This design was run with modified .lib files in place of the original ASAP7 PDK's. Gate delays, capacitances and power were changed (see the excerpt below), so these are not the results of the original ASAP7. The PDK's .lef, .gds and wire RC files are unchanged.

===== src/rtl/block_petrify.sv =====
`default_nettype none
// ============================================================================
// Module   : block_petrify
// Purpose  : Clocked single-slot pipeline stage for a 4-phase (return-to-zero)
//            req/ack bundled-data handshake. Captures data_in on an upstream
//            request, acknowledges upstream, then presents the held word
//            downstream and waits for its acknowledge. All outputs are
//            decoded from registered state, so there is no in->out
//            combinational path.
// Ports    : clk      - system clock, rising edge
//            rst      - synchronous reset, active-high
//            req_in   - upstream request (data_in valid while high)
//            ack_in   - acknowledge to upstream
//            data_in  - upstream data word [WIDTH-1:0]
//            req_out  - request to downstream (data_out valid while high)
//            ack_out  - acknowledge from downstream
//            data_out - held data word [WIDTH-1:0]
// Config   : BLOCK_PETRIFY_SYNC_EN - when defined, req_in and ack_out pass
//            through 2-flop synchronizers before the FSM (+2 clk latency).
// Revision : 1.0 - initial release
// ============================================================================
module block_petrify #(
  parameter int WIDTH = 3
) (
  input  logic             clk,
  input  logic             rst,
  input  logic             req_in,
  output logic             ack_in,
  input  logic [WIDTH-1:0] data_in,
  output logic             req_out,
  input  logic             ack_out,
  output logic [WIDTH-1:0] data_out
);

  typedef enum logic [1:0] {
    IDLE     = 2'b00,
    BUSY     = 2'b01,
    OUT_PEND = 2'b10,
    IN_PEND  = 2'b11
  } state_t;

  state_t           state_q, state_d;
  logic [WIDTH-1:0] data_q, data_d;
  logic             req_s;   // request as seen by the FSM
  logic             ack_s;   // downstream ack as seen by the FSM

`ifdef BLOCK_PETRIFY_SYNC_EN
  logic req_s1_q, req_s1_d, req_s2_q, req_s2_d;
  logic ack_s1_q, ack_s1_d, ack_s2_q, ack_s2_d;

  always_comb begin
    req_s1_d = req_in;
    req_s2_d = req_s1_q;
    ack_s1_d = ack_out;
    ack_s2_d = ack_s1_q;
  end

  always_ff @(posedge clk) begin
    if (rst) begin
      req_s1_q <= 1'b0;
      req_s2_q <= 1'b0;
      ack_s1_q <= 1'b0;
      ack_s2_q <= 1'b0;
    end else begin
      req_s1_q <= req_s1_d;
      req_s2_q <= req_s2_d;
      ack_s1_q <= ack_s1_d;
      ack_s2_q <= ack_s2_d;
    end
  end

  assign req_s = req_s2_q;
  assign ack_s = ack_s2_q;
`else
  assign req_s = req_in;
  assign ack_s = ack_out;
`endif

  // Next-state and capture logic. data_in is taken straight from the port at
  // the capture edge: the bundled-data rule keeps it stable while req_in is
  // high, which covers the synchronizer delay too.
  always_comb begin
    state_d = state_q;
    data_d  = data_q;
    case (state_q)
      IDLE: begin
        // Capture is blocked while the downstream ack is still high, so a new
        // word is never offered before the previous ack has returned to zero.
        if (req_s && !ack_s) begin
          data_d  = data_in;
          state_d = BUSY;
        end
      end
      BUSY: begin
        if (!req_s && ack_s)   state_d = IDLE;
        else if (!req_s)       state_d = OUT_PEND;
        else if (ack_s)        state_d = IN_PEND;
        else                   state_d = BUSY;
      end
      OUT_PEND: begin
        // Slot still full: a fresh upstream request is held off here.
        if (ack_s) state_d = IDLE;
      end
      IN_PEND: begin
        if (!req_s) state_d = IDLE;
      end
      default: state_d = IDLE;
    endcase
  end

  always_ff @(posedge clk) begin
    if (rst) begin
      state_q <= IDLE;
      data_q  <= '0;
    end else begin
      state_q <= state_d;
      data_q  <= data_d;
    end
  end

  // Outputs are pure decodes of the registered state.
  assign ack_in   = (state_q == BUSY) || (state_q == IN_PEND);
  assign req_out  = (state_q == BUSY) || (state_q == OUT_PEND);
  assign data_out = data_q;

endmodule
`default_nettype wire


===== config.mk =====
export PLATFORM = asap7
export DESIGN_NAME = block_petrify
export DESIGN_NICKNAME = d
export VERILOG_FILES = /design/src/rtl/block_petrify.sv
export SDC_FILE = /design/constraint.sdc
export NUM_CORES = 1
export LEC_CHECK = 0
export BC_NLDM_LIB_FILES = /design/modified/asap7sc7p5t_AO_RVT_FF_nldm_211120.lib /design/modified/asap7sc7p5t_INVBUF_RVT_FF_nldm_220122.lib /design/modified/asap7sc7p5t_OA_RVT_FF_nldm_211120.lib /design/modified/asap7sc7p5t_SIMPLE_RVT_FF_nldm_211120.lib /design/modified/asap7sc7p5t_SEQ_RVT_FF_nldm_220123.lib
export CAP_MARGIN = 0
export CORE_AREA = 2 2 6.1 6.3
export CORNER = BC
export CTS_CLUSTER_SIZE = 20
export DETAILED_ROUTE_END_ITERATION = 10
export DIE_AREA = 0 0 8.1 8.3
export DONT_BUFFER_PORTS = 1
export GPL_ROUTABILITY_DRIVEN = 0
export GPL_TIMING_DRIVEN = 0
export SLEW_MARGIN = 25
export SYNTH_ARGS = -nofsm -noshare
export SYNTH_HDL_FRONTEND = slang
export SYNTH_SLANG_ARGS = --single-unit

===== constraint.sdc =====
# times in ps, capacitances in fF
create_clock -name clk -period 250 [get_ports clk]
set_clock_uncertainty 20 [all_clocks]
set_input_delay 25 -clock clk [delete_from_list [all_inputs] [get_ports clk]]
set_output_delay 25 -clock clk [all_outputs]
set_load 10 [all_outputs]

===== asap7_excerpts/config.mk =====
# From asap7/config.mk (excerpt)
# A value set with ?= is a default, which the design's own settings replace.
export DONT_USE_CELLS          = *x1p*_ASAP7* *xp*_ASAP7*
export DONT_USE_CELLS          += SDF* ICG*
export IO_PLACER_H             ?= M4
export IO_PLACER_V             ?= M5
export MIN_ROUTING_LAYER       ?= M2
export MIN_CLK_ROUTING_LAYER   ?= M4
export MAX_ROUTING_LAYER       ?= M7

===== asap7_excerpts/tech.lef =====
# From asap7/lef/asap7_tech_1x_201209.lef (excerpt)
LAYER M2
  TYPE ROUTING ;
  DIRECTION HORIZONTAL ;
  WIDTH 0.018 ;
  PITCH 0.045 0.036 ;
END M2
LAYER M3
  TYPE ROUTING ;
  DIRECTION VERTICAL ;
  PITCH 0.036 ;
  WIDTH 0.018 ;
END M3
LAYER M4
  TYPE ROUTING ;
  DIRECTION HORIZONTAL ;
  PITCH 0.048 ;
  WIDTH 0.024 ;
END M4
LAYER M5
  TYPE ROUTING ;
  DIRECTION VERTICAL ;
  PITCH 0.048 ;
  WIDTH 0.024 ;
END M5
LAYER M6
  TYPE ROUTING ;
  DIRECTION HORIZONTAL ;
  PITCH 0.064 ;
  WIDTH 0.032 ;
END M6
LAYER M7
  TYPE ROUTING ;
  DIRECTION VERTICAL ;
  PITCH 0.064 ;
  WIDTH 0.032 ;
  TYPE ROUTING ;
  DIRECTION VERTICAL ;
END M7
# From asap7/lef/asap7sc7p5t_28_R_1x_220121a.lef (excerpt)
SITE asap7sc7p5t
  CLASS CORE ;
  SIZE 0.054 BY 0.270 ;
END asap7sc7p5t

===== asap7_excerpts/setRC.tcl =====
# From asap7/setRC.tcl (excerpt)
# kohm/um and fF/um, for estimates until the routed wires are extracted.
set_layer_rc -layer M2 -resistance 4.62311E-02 -capacitance 1.84542E-01
set_layer_rc -layer M3 -resistance 3.63251E-02 -capacitance 1.53955E-01
set_layer_rc -layer M4 -resistance 2.03083E-02 -capacitance 1.89434E-01
set_layer_rc -layer M5 -resistance 1.93005E-02 -capacitance 1.71593E-01
set_layer_rc -layer M6 -resistance 1.18619E-02 -capacitance 1.76146E-01
set_layer_rc -layer M7 -resistance 1.25311E-02 -capacitance 1.47030E-01
set_wire_rc -signal -resistance 3.23151E-02 -capacitance 1.73323E-01
set_wire_rc -clock -resistance 5.13971E-02 -capacitance 1.44549E-01

===== asap7_excerpts/modified/cells.lib =====
/* modified .lib: these are not the original PDK's values */
/* Excerpt of the modified library that the flow read. It holds, for a selection of cell families,
   the type with the most instances after synthesis of run 1. Some cells of the worst setup path
   after layout of run 1 are included. Delay tables are given for some arcs of that path, cut to the
   rows and columns near its slews and loads. Further tables are examples, with their first few
   index points only. All files have the units and conditions of the first. Everything else is left
   out. */
/* /design/modified/asap7sc7p5t_AO_RVT_FF_nldm_211120.lib (modified) */
library (asap7sc7p5t_AO_RVT_FF_nldm_211120) {
  delay_model : table_lookup;
  capacitive_load_unit (1,ff);
  leakage_power_unit : "1pW";
  time_unit : "1ps";
  voltage_unit : "1V";
  nom_voltage : 0.77;
  lu_table_template (delay_template_7x7_x1) {
    variable_1 : input_net_transition;
    variable_2 : total_output_net_capacitance;
  }
  power_lut_template (power_template_7x7_x1) {
    variable_1 : input_transition_time;
    variable_2 : total_output_net_capacitance;
  }
  cell (AOI211x1_ASAP7_75t_R) {
    area : 0.17496;
    leakage_power () {
      value : 66.2059;
    }
    pin (Y) {
      direction : output;
      function : "(!A1 * !B * !C) + (!A2 * !B * !C)";
      timing () {
        related_pin : "A2";
        timing_sense : negative_unate;
        timing_type : combinational;
        cell_rise (delay_template_7x7_x1) {
          index_1 ("10, 20, 40");
          index_2 ("0.72, 1.44");
          values ( \
            "10.1824, 12.9792", \
            "11.4863, 14.5616", \
            "13.2506, 16.7039" \
          );
        }
      }
      internal_power () {
        related_pin : "C";
        when : "(!A1 * !A2 * !B)";
        rise_power (power_template_7x7_x1) {
          index_1 ("5, 10");
          index_2 ("0.72, 1.44, 2.88");
          values ( \
            "0.218512, 0.222323, 0.225754", \
            "0.213638, 0.216226, 0.219763" \
          );
        }
      }
    }
    pin (A1) {
      direction : input;
      capacitance : 0.979874;
    }
    pin (A2) {
      direction : input;
      capacitance : 1.06679;
    }
    pin (B) {
      direction : input;
      capacitance : 1.04333;
    }
    pin (C) {
      direction : input;
      capacitance : 1.13386;
    }
  }
}
/* /design/modified/asap7sc7p5t_INVBUF_RVT_FF_nldm_220122.lib (modified) */
library (asap7sc7p5t_INVBUF_RVT_FF_nldm_211120) {
  lu_table_template (delay_template_7x7_x1) {
    variable_1 : input_net_transition;
    variable_2 : total_output_net_capacitance;
  }
  power_lut_template (power_template_7x7_x1) {
    variable_1 : input_transition_time;
    variable_2 : total_output_net_capacitance;
  }
  cell (BUFx2_ASAP7_75t_R) {
    area : 0.0729;
    pin (Y) {
      direction : output;
      function : "A";
      timing () {
        related_pin : "A";
        timing_sense : positive_unate;
        timing_type : combinational;
        cell_rise (delay_template_7x7_x1) {
          index_1 ("10, 20");
          index_2 ("1.44, 2.88");
          values ( \
            "12.7938, 14.8469", \
            "15.2259, 17.2662" \
          );
        }
      }
    }
    pin (A) {
      direction : input;
      capacitance : 0.542419;
    }
  }
  cell (INVx1_ASAP7_75t_R) {
    area : 0.04374;
    leakage_power () {
      value : 38.161;
    }
    pin (Y) {
      direction : output;
      function : "!A";
      internal_power () {
        related_pin : "A";
        rise_power (power_template_7x7_x1) {
          index_1 ("5, 10, 20");
          index_2 ("0.72, 1.44, 2.88");
          values ( \
            "0.149869, 0.154352, 0.158029", \
            "0.144299, 0.146996, 0.149726", \
            "0.146244, 0.147299, 0.148178" \
          );
        }
      }
    }
    pin (A) {
      direction : input;
      capacitance : 0.834134;
    }
  }
  cell (INVx4_ASAP7_75t_R) {
    area : 0.08748;
    pin (Y) {
      direction : output;
      function : "!A";
      timing () {
        related_pin : "A";
        timing_sense : negative_unate;
        timing_type : combinational;
        cell_fall (delay_template_7x7_x1) {
          index_1 ("20, 40");
          index_2 ("11.52, 23.04, 46.08");
          values ( \
            "13.5659, 20.1661, 32.8508", \
            "17.5837, 25.853, 39.0032" \
          );
        }
      }
    }
    pin (A) {
      direction : input;
      capacitance : 3.16383;
    }
  }
}
/* /design/modified/asap7sc7p5t_OA_RVT_FF_nldm_211120.lib (modified) */
library (asap7sc7p5t_OA_RVT_FF_nldm_211120) {
  lu_table_template (delay_template_7x7_x1) {
    variable_1 : input_net_transition;
    variable_2 : total_output_net_capacitance;
  }
  cell (OA31x2_ASAP7_75t_R) {
    area : 0.2187;
    leakage_power () {
      value : 165.874;
    }
    pin (Y) {
      direction : output;
      function : "(A1 * B1) + (A2 * B1) + (A3 * B1)";
      timing () {
        related_pin : "A1";
        timing_sense : positive_unate;
        timing_type : combinational;
        cell_rise (delay_template_7x7_x1) {
          index_1 ("5, 10");
          index_2 ("1.44, 2.88");
          values ( \
            "13.2622, 15.0204", \
            "14.0966, 15.8611" \
          );
        }
      }
    }
    pin (A1) {
      direction : input;
      capacitance : 1.26992;
    }
    pin (A2) {
      direction : input;
      capacitance : 1.27552;
    }
    pin (A3) {
      direction : input;
      capacitance : 1.5063;
    }
    pin (B1) {
      direction : input;
      capacitance : 0.723013;
    }
  }
}
/* /design/modified/asap7sc7p5t_SIMPLE_RVT_FF_nldm_211120.lib (modified) */
library (asap7sc7p5t_SIMPLE_RVT_FF_nldm_250407) {
  lu_table_template (delay_template_7x7) {
    variable_1 : input_net_transition;
    variable_2 : total_output_net_capacitance;
  }
  cell (AND5x1_ASAP7_75t_R) {
    area : 0.11664;
    cell_leakage_power : 79.655;
    leakage_power () {
      value : 79.655;
    }
    pin (Y) {
      direction : output;
      function : "(A * B * C * D * E)";
      timing () {
        related_pin : "A";
        timing_sense : positive_unate;
        timing_type : combinational;
        cell_rise (delay_template_7x7) {
          index_1 ("5, 10");
          index_2 ("5.76, 11.52, 23.04");
          values ( \
            "20.8922, 29.496, 45.9523", \
            "21.5141, 30.1118, 46.5759" \
          );
        }
      }
    }
    pin (A) {
      direction : input;
      capacitance : 0.560123;
    }
    pin (B) {
      direction : input;
      capacitance : 0.515829;
    }
    pin (C) {
      direction : input;
      capacitance : 0.51443;
    }
    pin (D) {
      direction : input;
      capacitance : 0.514111;
    }
    pin (E) {
      direction : input;
      capacitance : 0.554801;
    }
  }
  cell (OR4x1_ASAP7_75t_R) {
    area : 0.10206;
    cell_leakage_power : 96.9719;
    leakage_power () {
      value : 96.9719;
    }
    pin (Y) {
      direction : output;
      function : "(A) + (B) + (C) + (D)";
      timing () {
        related_pin : "A";
        timing_sense : positive_unate;
        timing_type : combinational;
        cell_fall (delay_template_7x7) {
          index_1 ("10, 20, 40, 80");
          index_2 ("2.88, 5.76");
          values ( \
            "28.507, 35.9511", \
            "31.0318, 38.4819", \
            "35.7908, 43.3251", \
            "42.6396, 50.2796" \
          );
        }
      }
    }
    pin (A) {
      direction : input;
      capacitance : 0.794885;
    }
    pin (B) {
      direction : input;
      capacitance : 0.74251;
    }
    pin (C) {
      direction : input;
      capacitance : 0.740924;
    }
    pin (D) {
      direction : input;
      capacitance : 0.762836;
    }
  }
  cell (XOR2x2_ASAP7_75t_R) {
    area : 0.16038;
    cell_leakage_power : 192.418;
    leakage_power () {
      value : 192.418;
    }
    pin (Y) {
      direction : output;
      function : "(A * !B) + (!A * B)";
      timing () {
        related_pin : "A";
        timing_sense : non_unate;
        timing_type : combinational;
        cell_rise (delay_template_7x7) {
          index_1 ("5, 10, 20");
          index_2 ("1.44, 2.88");
          values ( \
            "13.3784, 14.8757", \
            "14.2282, 15.7279", \
            "15.7062, 17.2071" \
          );
        }
      }
    }
    pin (A) {
      direction : input;
      capacitance : 1.01574;
    }
    pin (B) {
      direction : input;
      capacitance : 1.10337;
    }
  }
}
/* /design/modified/asap7sc7p5t_SEQ_RVT_FF_nldm_220123.lib (modified) */
library (asap7sc7p5t_SEQ_RVT_FF_nldm_220123) {
  lu_table_template (delay_template_7x7) {
    variable_1 : input_net_transition;
    variable_2 : total_output_net_capacitance;
  }
  power_lut_template (passive_power_template_7x1) {
    variable_1 : input_transition_time;
  }
  cell (DFFHQNx1_ASAP7_75t_R) {
    area : 0.2916;
    leakage_power () {
      value : 280.298;
    }
    pin (QN) {
      direction : output;
      function : "IQN";
      timing () {
        related_pin : "CLK";
        timing_sense : non_unate;
        timing_type : rising_edge;
        cell_rise (delay_template_7x7) {
          index_1 ("5, 10, 20");
          index_2 ("5.76, 11.52, 23.04");
          values ( \
            "29.4402, 38.5364, 55.868", \
            "30.3293, 39.433, 56.758", \
            "31.7996, 40.8951, 58.2255" \
          );
        }
      }
    }
    pin (CLK) {
      direction : input;
      capacitance : 0.709934;
      internal_power () {
        when : "(!D * !QN)";
        fall_power (passive_power_template_7x1) {
          index_1 ("5, 10");
          values ( \
            "0.598549, 0.593718" \
          );
        }
      }
    }
    pin (D) {
      direction : input;
      capacitance : 0.845036;
    }
    ff (IQN,IQNN) {
      clocked_on : "CLK";
      next_state : "!D";
    }
  }
}

(results with the modified .lib)
# The excerpt's cells in the synthesized netlist of run 1
# synth_cells_by_type
lib_cell	count	area_um2
INVx1	10	0.437
DFFHQNx1	5	1.458
AOI211x1	3	0.525
AND5x1	3	0.350
OA31x2	1	0.219
XOR2x2	1	0.160
OR4x1	1	0.102
INVx4	1	0.087
other types (4)	5	0.481
total	30	3.820

# Slew, load and delay along the final worst setup path of run 1
# Extracted parasitics: loads include the wires, and delays are computed at the effective capacitance, not at the whole load.
# layout_path_start
path_kind	reg2reg
launch_clock_arrival_ps	23.7
# layout_path_arcs
lib_cell	pins	edge_in_out	wire_delay_in_ps	input_transition_ps	fanout	load_fF	arc_delay_ps
DFFHQNx1	CLK -> QN	rise -> rise	0.0	9.5	6	7.28	32.1
INVx4	A -> Y	rise -> fall	1.1	30.4	5	13.23	16.1
OR4x1	A -> Y	fall -> fall	0.6	23.3	3	3.87	34.1
AOI211x1	A2 -> Y	fall -> rise	0.6	25.3	1	0.63	11.5
BUFx2	A -> Y	rise -> rise	0.1	14.1	1	0.95	13.1
# layout_path_end
arrival_time_ps	133.1
required_ps	248.3
setup_slack_ps	115.2

(results with the modified .lib)
==> results.py, run 1 <==
metrics = {
    "grt": {
        "grt_pass1_wl_um": 139,
        "grt_overflow": 0,
        "grt_usage": 0.0184,
        "grt_max_degree": 8,
        "grt_pass1_vias": 277,
    },
    "critical_path": {
        "worstSetupEndpointType": "flop",
        "arrival_ps": 133,
        "worstPathMaxFanout": 6,
        "startpoint": "state_q[0]$_SDFFE_PP0P_",
        "cpLargestDelayFamily": "simple AND/OR/NAND/NOR gates",
        "worstSetupStartpointType": "flop",
        "critical_path.cell_chain": "INVx4 -> OR4x1 -> AOI211x1 -> BUFx2",
        "criticalPathCategory": "reg -> reg",
        "crit_slowest_cell": "OR4x1",
        "critPathRequiredTime_ps": 248,
        "crit_buf_inv": 2,
        "r2r-start": "state_q[0]$_SDFFE_PP0P_",
        "max_stage_delay_ps": 34,
    },
    "cells_and_area": {
        "post-route-util": 0.347,
        "final_layout_size_suffix_gt1_frac": 0.381,
        "seq_area_um2": 1.46,
        "fill_cells": 71,
        "fin_nets": 50,
        "fin_area_um2": 5.61,
        "n_antenna_cell": 0,
        "area_delta_synth_final_pct": 46.9,
        "multi_input_area_um2": 1.84,
    },
    "cts": {
        "clk_latency_ps": 24,
        "path_clk_slew_ps": 9,
        "clock_tree.buffer_depth": 2,
        "cts_made_buffers": 3,
        "htree_num_levels": 1,
        "tritoncts": "built",
        "clkSinkCount": 5,
        "postCtsSetupBuffers": 0,
        "cts_root_buffer": "BUFx2",
    },
    "sta": {
        "finalSetupViolCount": 0,
        "maxSlewViolCount": 0,
        "rsz0062_at_grt": "false",
        "min_period_over_period": 0.539,
        "clock.fmax_mhz": 7420,
        "finalHoldViolCount": 0,
        "finalSetupTns_ps": 0,
        "post-route-min-period_ps": 135,
        "tightestPinTransition_ps": 62.8,
        "max-slew-margin-rel": 0.804,
    },
    "logic_synthesis": {
        "synth_cells": 30,
        "syn-num-nets": 37,
        "syn_area_per_cell_um2": 0.127,
        "ys_ff_latch": 5,
        "yosys_warnings": 1,
        "yosysSeqAreaShare": 0.382,
        "netlist-cell-type-count": 12,
        "synthesis.area_um2": 3.82,
    },
    "routing": {
        "ant_nets": 0,
        "viasPerCell": 4.26,
        "vias": 307,
        "drt_iter0_drc": 10,
        "drc": 0,
        "wirelength_um": 88,
        "post_drt_wl_per_cell_um": 1.22,
        "firstDrtPassIters": 2,
    },
    "pwr": {
        "swShare": 0.341,
        "p_leak_nw": 4.17,
        "seqPwrFrac": 0.333,
        "p_clk_frac": 0.465,
        "p_switching_mw": 0.0297,
        "pwr-share-comb": 0.202,
        "p_per_area_mw_per_mm2": 15500,
        "power_mw": 0.0872,
        "ir_drop_v": 0.00362,
        "internal_power_mw": 0.0575,
    },
    "hold_path": {
        "worstHoldStart": "ack_out",
        "worstHoldPathType": "in -> reg",
    },
    "floorplanning": {
        "die_h_um": 8.30,
        "initial_core_util": 0.236,
        "fp-row-count": 15,
        "ios": 12,
        "core_region_area_um2": 16.2,
        "die_w_um": 8.10,
        "dieArea_um2": 67.2,
    },
    "placed_design": {
        "place_hpwl_um": 69.4,
        "dpl-instance-area_um2": 4.69,
        "io_buffers": 0,
    },
    "job": {
        "cap_violations": 0,
    },
    "status": {
        "status": "complete, no violations",
    },
}
registers in the layout (all words and copies together), names as in the netlist:
signal,cells
state_q,2
data_out,3
metal layers:
| metal | up-vias | GRT usage | wire length [µm] | share of wire |
|---|---|---|---|---|
| M1 | 128 | - | - | - |
| M2 | 151 | 0.0419 | 39 | 0.44 |
| M3 | 23 | 0.0186 | 24 | 0.27 |
| M4 | 5 | 0.0264 | 22 | 0.25 |
| M5 | 0 | 0.00685 | 2 | 0.023 |
| M6 | 0 | 0 | 0 | 0 |
| M7 | - | 0 | 0 | 0 |
tightest hold or removal path: stages:
cell,delay [ps]
INVx1,9
AND3x1,9
OA31x2,10
synthesized netlist by cell type:
| library cell | number | area, µm² |
|---|---|---|
| AND4x1 | 1 | 0.102 |
| OA31x2 | 1 | 0.219 |
| AND5x1 | 3 | 0.350 |
| AO21x1 | 1 | 0.0875 |
| INVx4 | 1 | 0.0875 |
| OA211x2 | 1 | 0.117 |
| OR4x1 | 1 | 0.102 |
| XOR2x2 | 1 | 0.160 |
| INVx1 | 10 | 0.437 |
| AND3x1 | 2 | 0.175 |
| DFFHQNx1 | 5 | 1.46 |
| AOI211x1 | 3 | 0.525 |
layout make-up:
type | instances | area share
inverter | 11 | 0.0935
tap | 30 | 0.156
timing repair buffer | 8 | 0.104
multi-input combinational | 14 | 0.327
clock buffer | 4 | 0.0597
sequential | 5 | 0.260
cells in the final DEF, fill, tap and decap left out:
cell type,netlist,layout
BUFx2,0,11
INVx1,10,10
DFFHQNx1,5,5
AND5x1,3,3
AOI211x1,3,3
AND3x1,2,2
INVx4,1,1
XOR2x2,1,1
OR4x1,1,1
AND4x1,1,1
OA211x2,1,1
OA31x2,1,1
AO21x1,1,1
BUFx5,0,1
through the flow:
step | setup WS (ps) | hold WS (ps) | cells
finish | 115 | 2.40 | 72
floorplan | 133 | 4.45 | 30
global route | 113 | 3.11 | 72
detailed placement | 128 | 5.15 | 60
CTS | 117 | 2.20 | 72
global placement | 127 | 4.99 | 60
kinds of logic after synthesis:
family | after synthesis | share of synthesized area
AOI/OAI and AO/OA | 6 | 0.248
xor gates and xnor gates | 1 | 0.0420
buffers and inverters | 11 | 0.137
DFF | 5 | 0.382
and+or+nand+nor | 7 | 0.191
power by group through the flow:
stage | clock, mW | sequential (mW) | combinational [mW]
5_1_grt | 0.0426 | 0.0291 | 0.0183
3_5_place_dp | 0 | 0.0296 | 0.0143
2_1_floorplan | 0 | 0.0294 | 0.0136
4_1_cts | 0.0411 | 0.0290 | 0.0178
6_report | 0.0406 | 0.0290 | 0.0176
3_3_place_gp | 0 | 0.0296 | 0.0143
worst paths after layout:
check / end / slack [ps] / depth (start not counted)
max: data_out[0]$_SDFFE_PP0P_ / 115 / 4
min: state_q[1]$_SDFFE_PP0P_ / 2 / 3
max reg2reg: data_out[0]$_SDFFE_PP0P_ / 115 / 4
min reg2reg: data_out[1]$_SDFFE_PP0P_ / 9 / 1
repair_timing:
item,in CTS,in global routing
hold buffers,8,0
hold endpoints to repair,5,0
gates resized for setup,0,0
(Power assumes the default switching activity.)
==> run 2: changes to the inputs <==
==> constraint.sdc (replaced) <==
# times in ps, capacitances in fF
create_clock -name clk -period 130 [get_ports clk]
set_clock_uncertainty 20 [all_clocks]
set_input_delay 13 -clock clk [delete_from_list [all_inputs] [get_ports clk]]
set_output_delay 13 -clock clk [all_outputs]
set_load 10 [all_outputs]
(results with the modified .lib)
==> results.py, run 2 (synthesis results as in run 1) <==
metrics = {
    "routing": {
        "vias": 328,
        "post_drt_wl_per_cell_um": 1.20,
        "firstDrtPassIters": 2,
        "wirelength_um": 95,
        "ant_nets": 0,
        "viasPerCell": 4.15,
        "drt_iter0_drc": 6,
        "drc": 0,
    },
    "cts": {
        "clkSinkCount": 5,
        "clk_latency_ps": 24,
        "clock_tree.buffer_depth": 2,
        "cts_made_buffers": 3,
        "htree_num_levels": 1,
        "cts_root_buffer": "BUFx2",
        "tritoncts": "built",
        "path_clk_slew_ps": 9,
        "postCtsSetupBuffers": 0,
    },
    "critical_path": {
        "worstSetupStartpointType": "flop",
        "rrSetupSlack_ps": 5,
        "max_stage_delay_ps": 34,
        "worstSetupEndpointType": "flop",
        "critPathRequiredTime_ps": 127,
        "critical_path.cell_chain": "INVx4 -> OR4x1 -> AOI211x1",
        "crit_slowest_cell": "OR4x1",
        "worstPathMaxFanout": 6,
        "arrival_ps": 122,
        "reg2reg_to": "data_out[0]$_SDFFE_PP0P_",
        "r2r-start": "state_q[0]$_SDFFE_PP0P_",
        "criticalPathCategory": "reg -> reg",
        "rr_worst_depth": 3,
    },
    "placed_design": {
        "place_hpwl_um": 69.4,
        "io_buffers": 0,
        "dp_cells": 60,
    },
    "cells_and_area": {
        "n_antenna_cell": 0,
        "largest_reg_flops": 3,
        "finalNonFillerCells": 79,
        "mostFrequentLayoutCells": "18 x BUFx2, 10 x INVx1, 5 x DFFHQNx1",
        "fill_cells": 72,
        "final_layout_size_suffix_gt1_frac": 0.469,
        "area_delta_synth_final_pct": 60.3,
        "layout_commonest_cell": "BUFx2",
        "fin_nets": 57,
    },
    "floorplanning": {
        "fp-row-count": 15,
        "initial_core_util": 0.236,
        "die_w_um": 8.10,
        "core_region_area_um2": 16.2,
        "dieArea_um2": 67.2,
        "ios": 12,
        "die_h_um": 8.30,
    },
    "sta": {
        "finalSetupTns_ps": 0,
        "rsz0062_at_grt": "false",
        "post-route-min-period_ps": 125,
        "finalHoldViolCount": 0,
        "tightestPinTransition_ps": 62.8,
        "finalSetupViolCount": 0,
        "hold_slack_ps": 3.76,
        "min_period_over_period": 0.958,
        "clock.fmax_mhz": 8030,
        "max-slew-margin-rel": 0.804,
        "maxSlewViolCount": 0,
    },
    "grt": {
        "grt_max_degree": 8,
        "grt_pass1_vias": 326,
        "grt_overflow": 0,
        "grt_pass1_wl_um": 155,
        "grt_usage": 0.0199,
    },
    "hold_path": {
        "holdPathStages": 4,
        "worstHoldStart": "rst",
        "worstHoldPathType": "in -> reg",
        "holdPathEnd": "data_out[1]$_SDFFE_PP0P_",
    },
    "job": {
        "cap_violations": 0,
    },
    "pwr": {
        "p_per_area_mw_per_mm2": 28200,
        "ir_drop_v": 0.00682,
        "p_leak_nw": 4.75,
        "power_mw": 0.172,
    },
    "status": {
        "status": "complete, no violations",
    },
}
run 2: cell count changes in the layout (fill, tap and decap cells not counted):
cell,delta
BUFx2,+7
run 2: worst max-delay path, delay by kind of cell (launching register included):
family	cells	cell delay (ps)
and+or+nand+nor	1	34
AOI/OAI and AO/OA	1	13
DFF	1	32
buffers and inverters	1	16
run 2: worst max path at each step:
stage	from	endpoint	slack, ps	cells after the start
global placement	state_q[0]$_SDFFE_PP0P_	data_out[1]$_SDFFE_PP0P_	7	3
floorplan	state_q[0]$_SDFFE_PP0P_	data_out[0]$_SDFFE_PP0P_	13	3
CTS	state_q[0]$_SDFFE_PP0P_	data_out[0]$_SDFFE_PP0P_	7	3
global route	state_q[0]$_SDFFE_PP0P_	data_out[0]$_SDFFE_PP0P_	2	3
detailed placement	state_q[0]$_SDFFE_PP0P_	data_out[0]$_SDFFE_PP0P_	8	3
finish	state_q[0]$_SDFFE_PP0P_	data_out[0]$_SDFFE_PP0P_	5	3
run 2: final cells by class:
class | instances | area, µm² | share of cell area
multi-input cells | 14 | 1.84 | 0.300
flip-flops and latches | 5 | 1.46 | 0.238
repair buffers | 15 | 1.09 | 0.179
well taps | 30 | 0.875 | 0.143
inverters | 11 | 0.525 | 0.0857
clock buffers | 4 | 0.335 | 0.0548
run 2: timing repair:
action                                 4_1_cts  5_1_grt
endpoints found under the hold margin        5        0
gates resized for setup                      0        0
hold buffers                                15        0
run 2: metrics by stage:
stage	utilization	instance area (µm²)	worst slack, ps
6_report	0.378	6.12	5.46
5_1_grt	0.378	6.12	1.67
4_1_cts	0.378	6.12	6.87
3_5_place_dp	0.290	4.69	7.80
3_3_place_gp	0.290	4.69	6.90
2_1_floorplan	-	3.82	12.9
run 2: per-layer routing:
layer	up-vias	wire [µm]	track usage
M6	0	0	0
M3	20	31	0.0255
M4	5	18	0.0252
M2	161	42	0.0414
M1	142	-	-
M7	-	0	0
M5	0	3	0.00871
run 2: power breakdown:
| part | total, mW | switching (mW) | internal (mW) | leakage, nW |
|---|---|---|---|---|
| Combinational | 0.0383 | 0.0262 | 0.0121 | 2.82 |
| Sequential | 0.0559 | 0.00432 | 0.0516 | 1.51 |
| Clock | 0.0783 | 0.0288 | 0.0495 | 0.413 |
| Total | 0.172 | 0.0593 | 0.113 | 4.75 |
==> run 3: changes to the inputs <==
--- a/config.mk
+++ b/config.mk
@@ -5,6 +5,7 @@
 export SDC_FILE = /design/constraint.sdc
 export NUM_CORES = 1
 export LEC_CHECK = 0
+export ABC_AREA = 1
 export BC_NLDM_LIB_FILES = /design/modified/asap7sc7p5t_AO_RVT_FF_nldm_211120.lib /design/modified/asap7sc7p5t_INVBUF_RVT_FF_nldm_220122.lib /design/modified/asap7sc7p5t_OA_RVT_FF_nldm_211120.lib /design/modified/asap7sc7p5t_SIMPLE_RVT_FF_nldm_211120.lib /design/modified/asap7sc7p5t_SEQ_RVT_FF_nldm_220123.lib
 export CAP_MARGIN = 0
 export CORE_AREA = 2 2 6.1 6.3
(results with the modified .lib)
==> results.py, run 3 <==
metrics = {
    "status": {
        "status": "complete, no violations",
    },
    "pwr": {
        "ir_drop_v": 0.00465,
        "p_leak_nw": 6.67,
        "p_per_area_mw_per_mm2": 27200,
    },
    "logic_synthesis": {
        "synthesis.area_um2": 4.62,
        "yosys_warnings": 1,
        "syn-num-nets": 46,
        "synth_top_area_cell": "DFFHQNx1",
        "synth.cells.most_frequent": "9 x INVx1, 5 x DFFHQNx1, 5 x OAI21x1",
        "synthMostInstantiatedCell": "INVx1",
        "yosysSeqAreaShare": 0.315,
        "syn_area_per_cell_um2": 0.119,
        "synth_top_flop_cell": "DFFHQNx1",
        "yosys.area.top_type_share": 0.315,
        "synth_area_leaders": "DFFHQNx1 32%, OAI21x1 13%, NAND3x1 10%, INVx1 8.5%, AND3x2 6.6%",
        "netlist-cell-type-count": 16,
        "ys_async_sr_fraction": 0,
        "synth_cells": 39,
        "ys_ff_latch": 5,
    },
    "sta": {
        "finalHoldViolCount": 0,
        "clock.fmax_mhz": 8730,
        "min_period_over_period": 0.881,
        "hold_slack_ps": 0.833,
        "finalSetupTns_ps": 0,
        "tightestPinTransition_ps": 62.9,
        "finalSetupViolCount": 0,
        "max-slew-margin-rel": 0.803,
        "post-route-min-period_ps": 115,
        "rsz0062_at_grt": "false",
        "maxSlewViolCount": 0,
    },
    "critical_path": {
        "worstSetupEndpointType": "primary output",
        "arrival_ps": 82,
        "max_stage_delay_ps": 21,
        "worstSetupStartpointType": "flop",
        "crit_slowest_cell": "XOR2x2",
        "critPathRequiredTime_ps": 97,
        "worstPathMaxFanout": 6,
        "criticalPathCategory": "reg -> out",
        "critical_path.cell_chain": "BUFx6f -> XOR2x2",
        "rrSetupSlack_ps": 16,
    },
    "cells_and_area": {
        "fill_cells": 92,
        "fin_area_um2": 7.07,
        "multi_input_area_um2": 2.39,
        "layout_commonest_cell": "BUFx2",
        "n_antenna_cell": 0,
        "area_delta_synth_final_pct": 53.0,
        "fin_nets": 68,
        "largest_reg_flops": 3,
        "final_layout_size_suffix_gt1_frac": 0.550,
        "mostFrequentLayoutCells": "21 x BUFx2, 9 x INVx1, 5 x OAI21x1, 5 x DFFHQNx1",
        "seq_area_um2": 1.46,
    },
    "routing": {
        "viasPerCell": 3.77,
        "drc": 0,
        "firstDrtPassIters": 2,
        "wl_m4_um": 9,
        "wl_m3_um": 28,
        "wirelength_um": 85,
        "vias": 339,
        "m2_length_um": 39,
        "drt_iter0_drc": 8,
        "post_drt_wl_per_cell_um": 0.944,
        "ant_nets": 0,
    },
    "grt": {
        "grt_max_degree": 7,
        "grt_usage": 0.0181,
        "grt_pass1_vias": 355,
        "grt_pass1_wl_um": 146,
        "grt_overflow": 0,
    },
    "floorplanning": {
        "ios": 12,
        "core_region_area_um2": 16.2,
        "die_w_um": 8.10,
        "fp-row-count": 15,
        "initial_core_util": 0.286,
        "die_h_um": 8.30,
        "dieArea_um2": 67.2,
    },
    "hold_path": {
        "worstHoldPathType": "in -> reg",
    },
    "cts": {
        "path_clk_slew_ps": 9,
        "cts_root_buffer": "BUFx2",
        "cts_made_buffers": 3,
        "htree_num_levels": 1,
        "tritoncts": "built",
        "clk_latency_ps": 23,
        "clock_tree.buffer_depth": 2,
        "clkSinkCount": 5,
    },
    "placed_design": {
        "dpl-instance-area_um2": 5.50,
        "place_hpwl_um": 70.4,
        "io_buffers": 0,
    },
    "job": {
        "cap_violations": 0,
    },
}
## run 3: path summary, 6_finish.rpt
path | startpoint | endpoint | cells past startpoint
setup / recovery | state_q[0]$_SDFFE_PP0P_ | req_out | 2
hold / removal | ack_out | state_q[0]$_SDFFE_PP0P_ | 4
setup reg to reg | state_q[0]$_SDFFE_PP0P_ | data_out[2]$_SDFFE_PP0P_ | 6
hold reg to reg | data_out[1]$_SDFFE_PP0P_ | data_out[1]$_SDFFE_PP0P_ | 3
## run 3: metrics by stage
stage               power (mW)  cells  setup slack, ps   util
CTS                      0.193     90             14.8  0.437
detailed placement       0.106     69             30.0  0.340
global route             0.199     90             12.1  0.437
global placement         0.106     69             29.8  0.340
floorplan                0.104     39             32.2      -
finish                   0.192     90             15.4  0.437
## run 3: kinds of logic (layout without fill, tap and decap cells)
kind of cell | count (synthesis) | after routing | share of synthesized area
AOI/OAI and AO/OA | 6 | 6 | 0.148
xor gates and xnor gates | 1 | 1 | 0.0347
buffers and inverters | 13 | 34 | 0.167
DFF | 5 | 5 | 0.315
and+or+nand+nor | 14 | 14 | 0.334
## run 3: per-layer routing
layer | global-route usage | up-vias | share of wire
M7 | 0 | - | 0
M6 | 0 | 0 | 0
M5 | 0.0180 | 0 | 0.082
M4 | 0.00720 | 5 | 0.11
M3 | 0.0283 | 15 | 0.33
M2 | 0.0367 | 160 | 0.46
M1 | - | 159 | -
## run 3: layout make-up
cell class / count / area share
multi-input cells: 21 / 0.338
inverters: 11 / 0.0784
well taps: 30 / 0.124
clock buffers: 4 / 0.0474
flip-flops and latches: 5 / 0.206
plain buffers: 2 / 0.0309
repair buffers: 17 / 0.175
## run 3: where the power goes
part,switching (mW),leakage (nW),internal (mW)
registers,0.00410,1.51,0.0521
logic,0.0396,4.75,0.0199
clock network,0.0273,0.413,0.0495
## run 3: timing repair
item                                   4_1_cts  5_1_grt
setup buffers                                0        0
resized for setup                            0        0
setup endpoints to repair                    0        0
hold buffers                                17        0
endpoints found under the hold margin        5        0
## run 3: critical path, delay by kind of cell, from the launching register on
family,cells,cell delay (ps)
DFF,1,21
buffers and inverters,1,14
xor gates and xnor gates,1,21
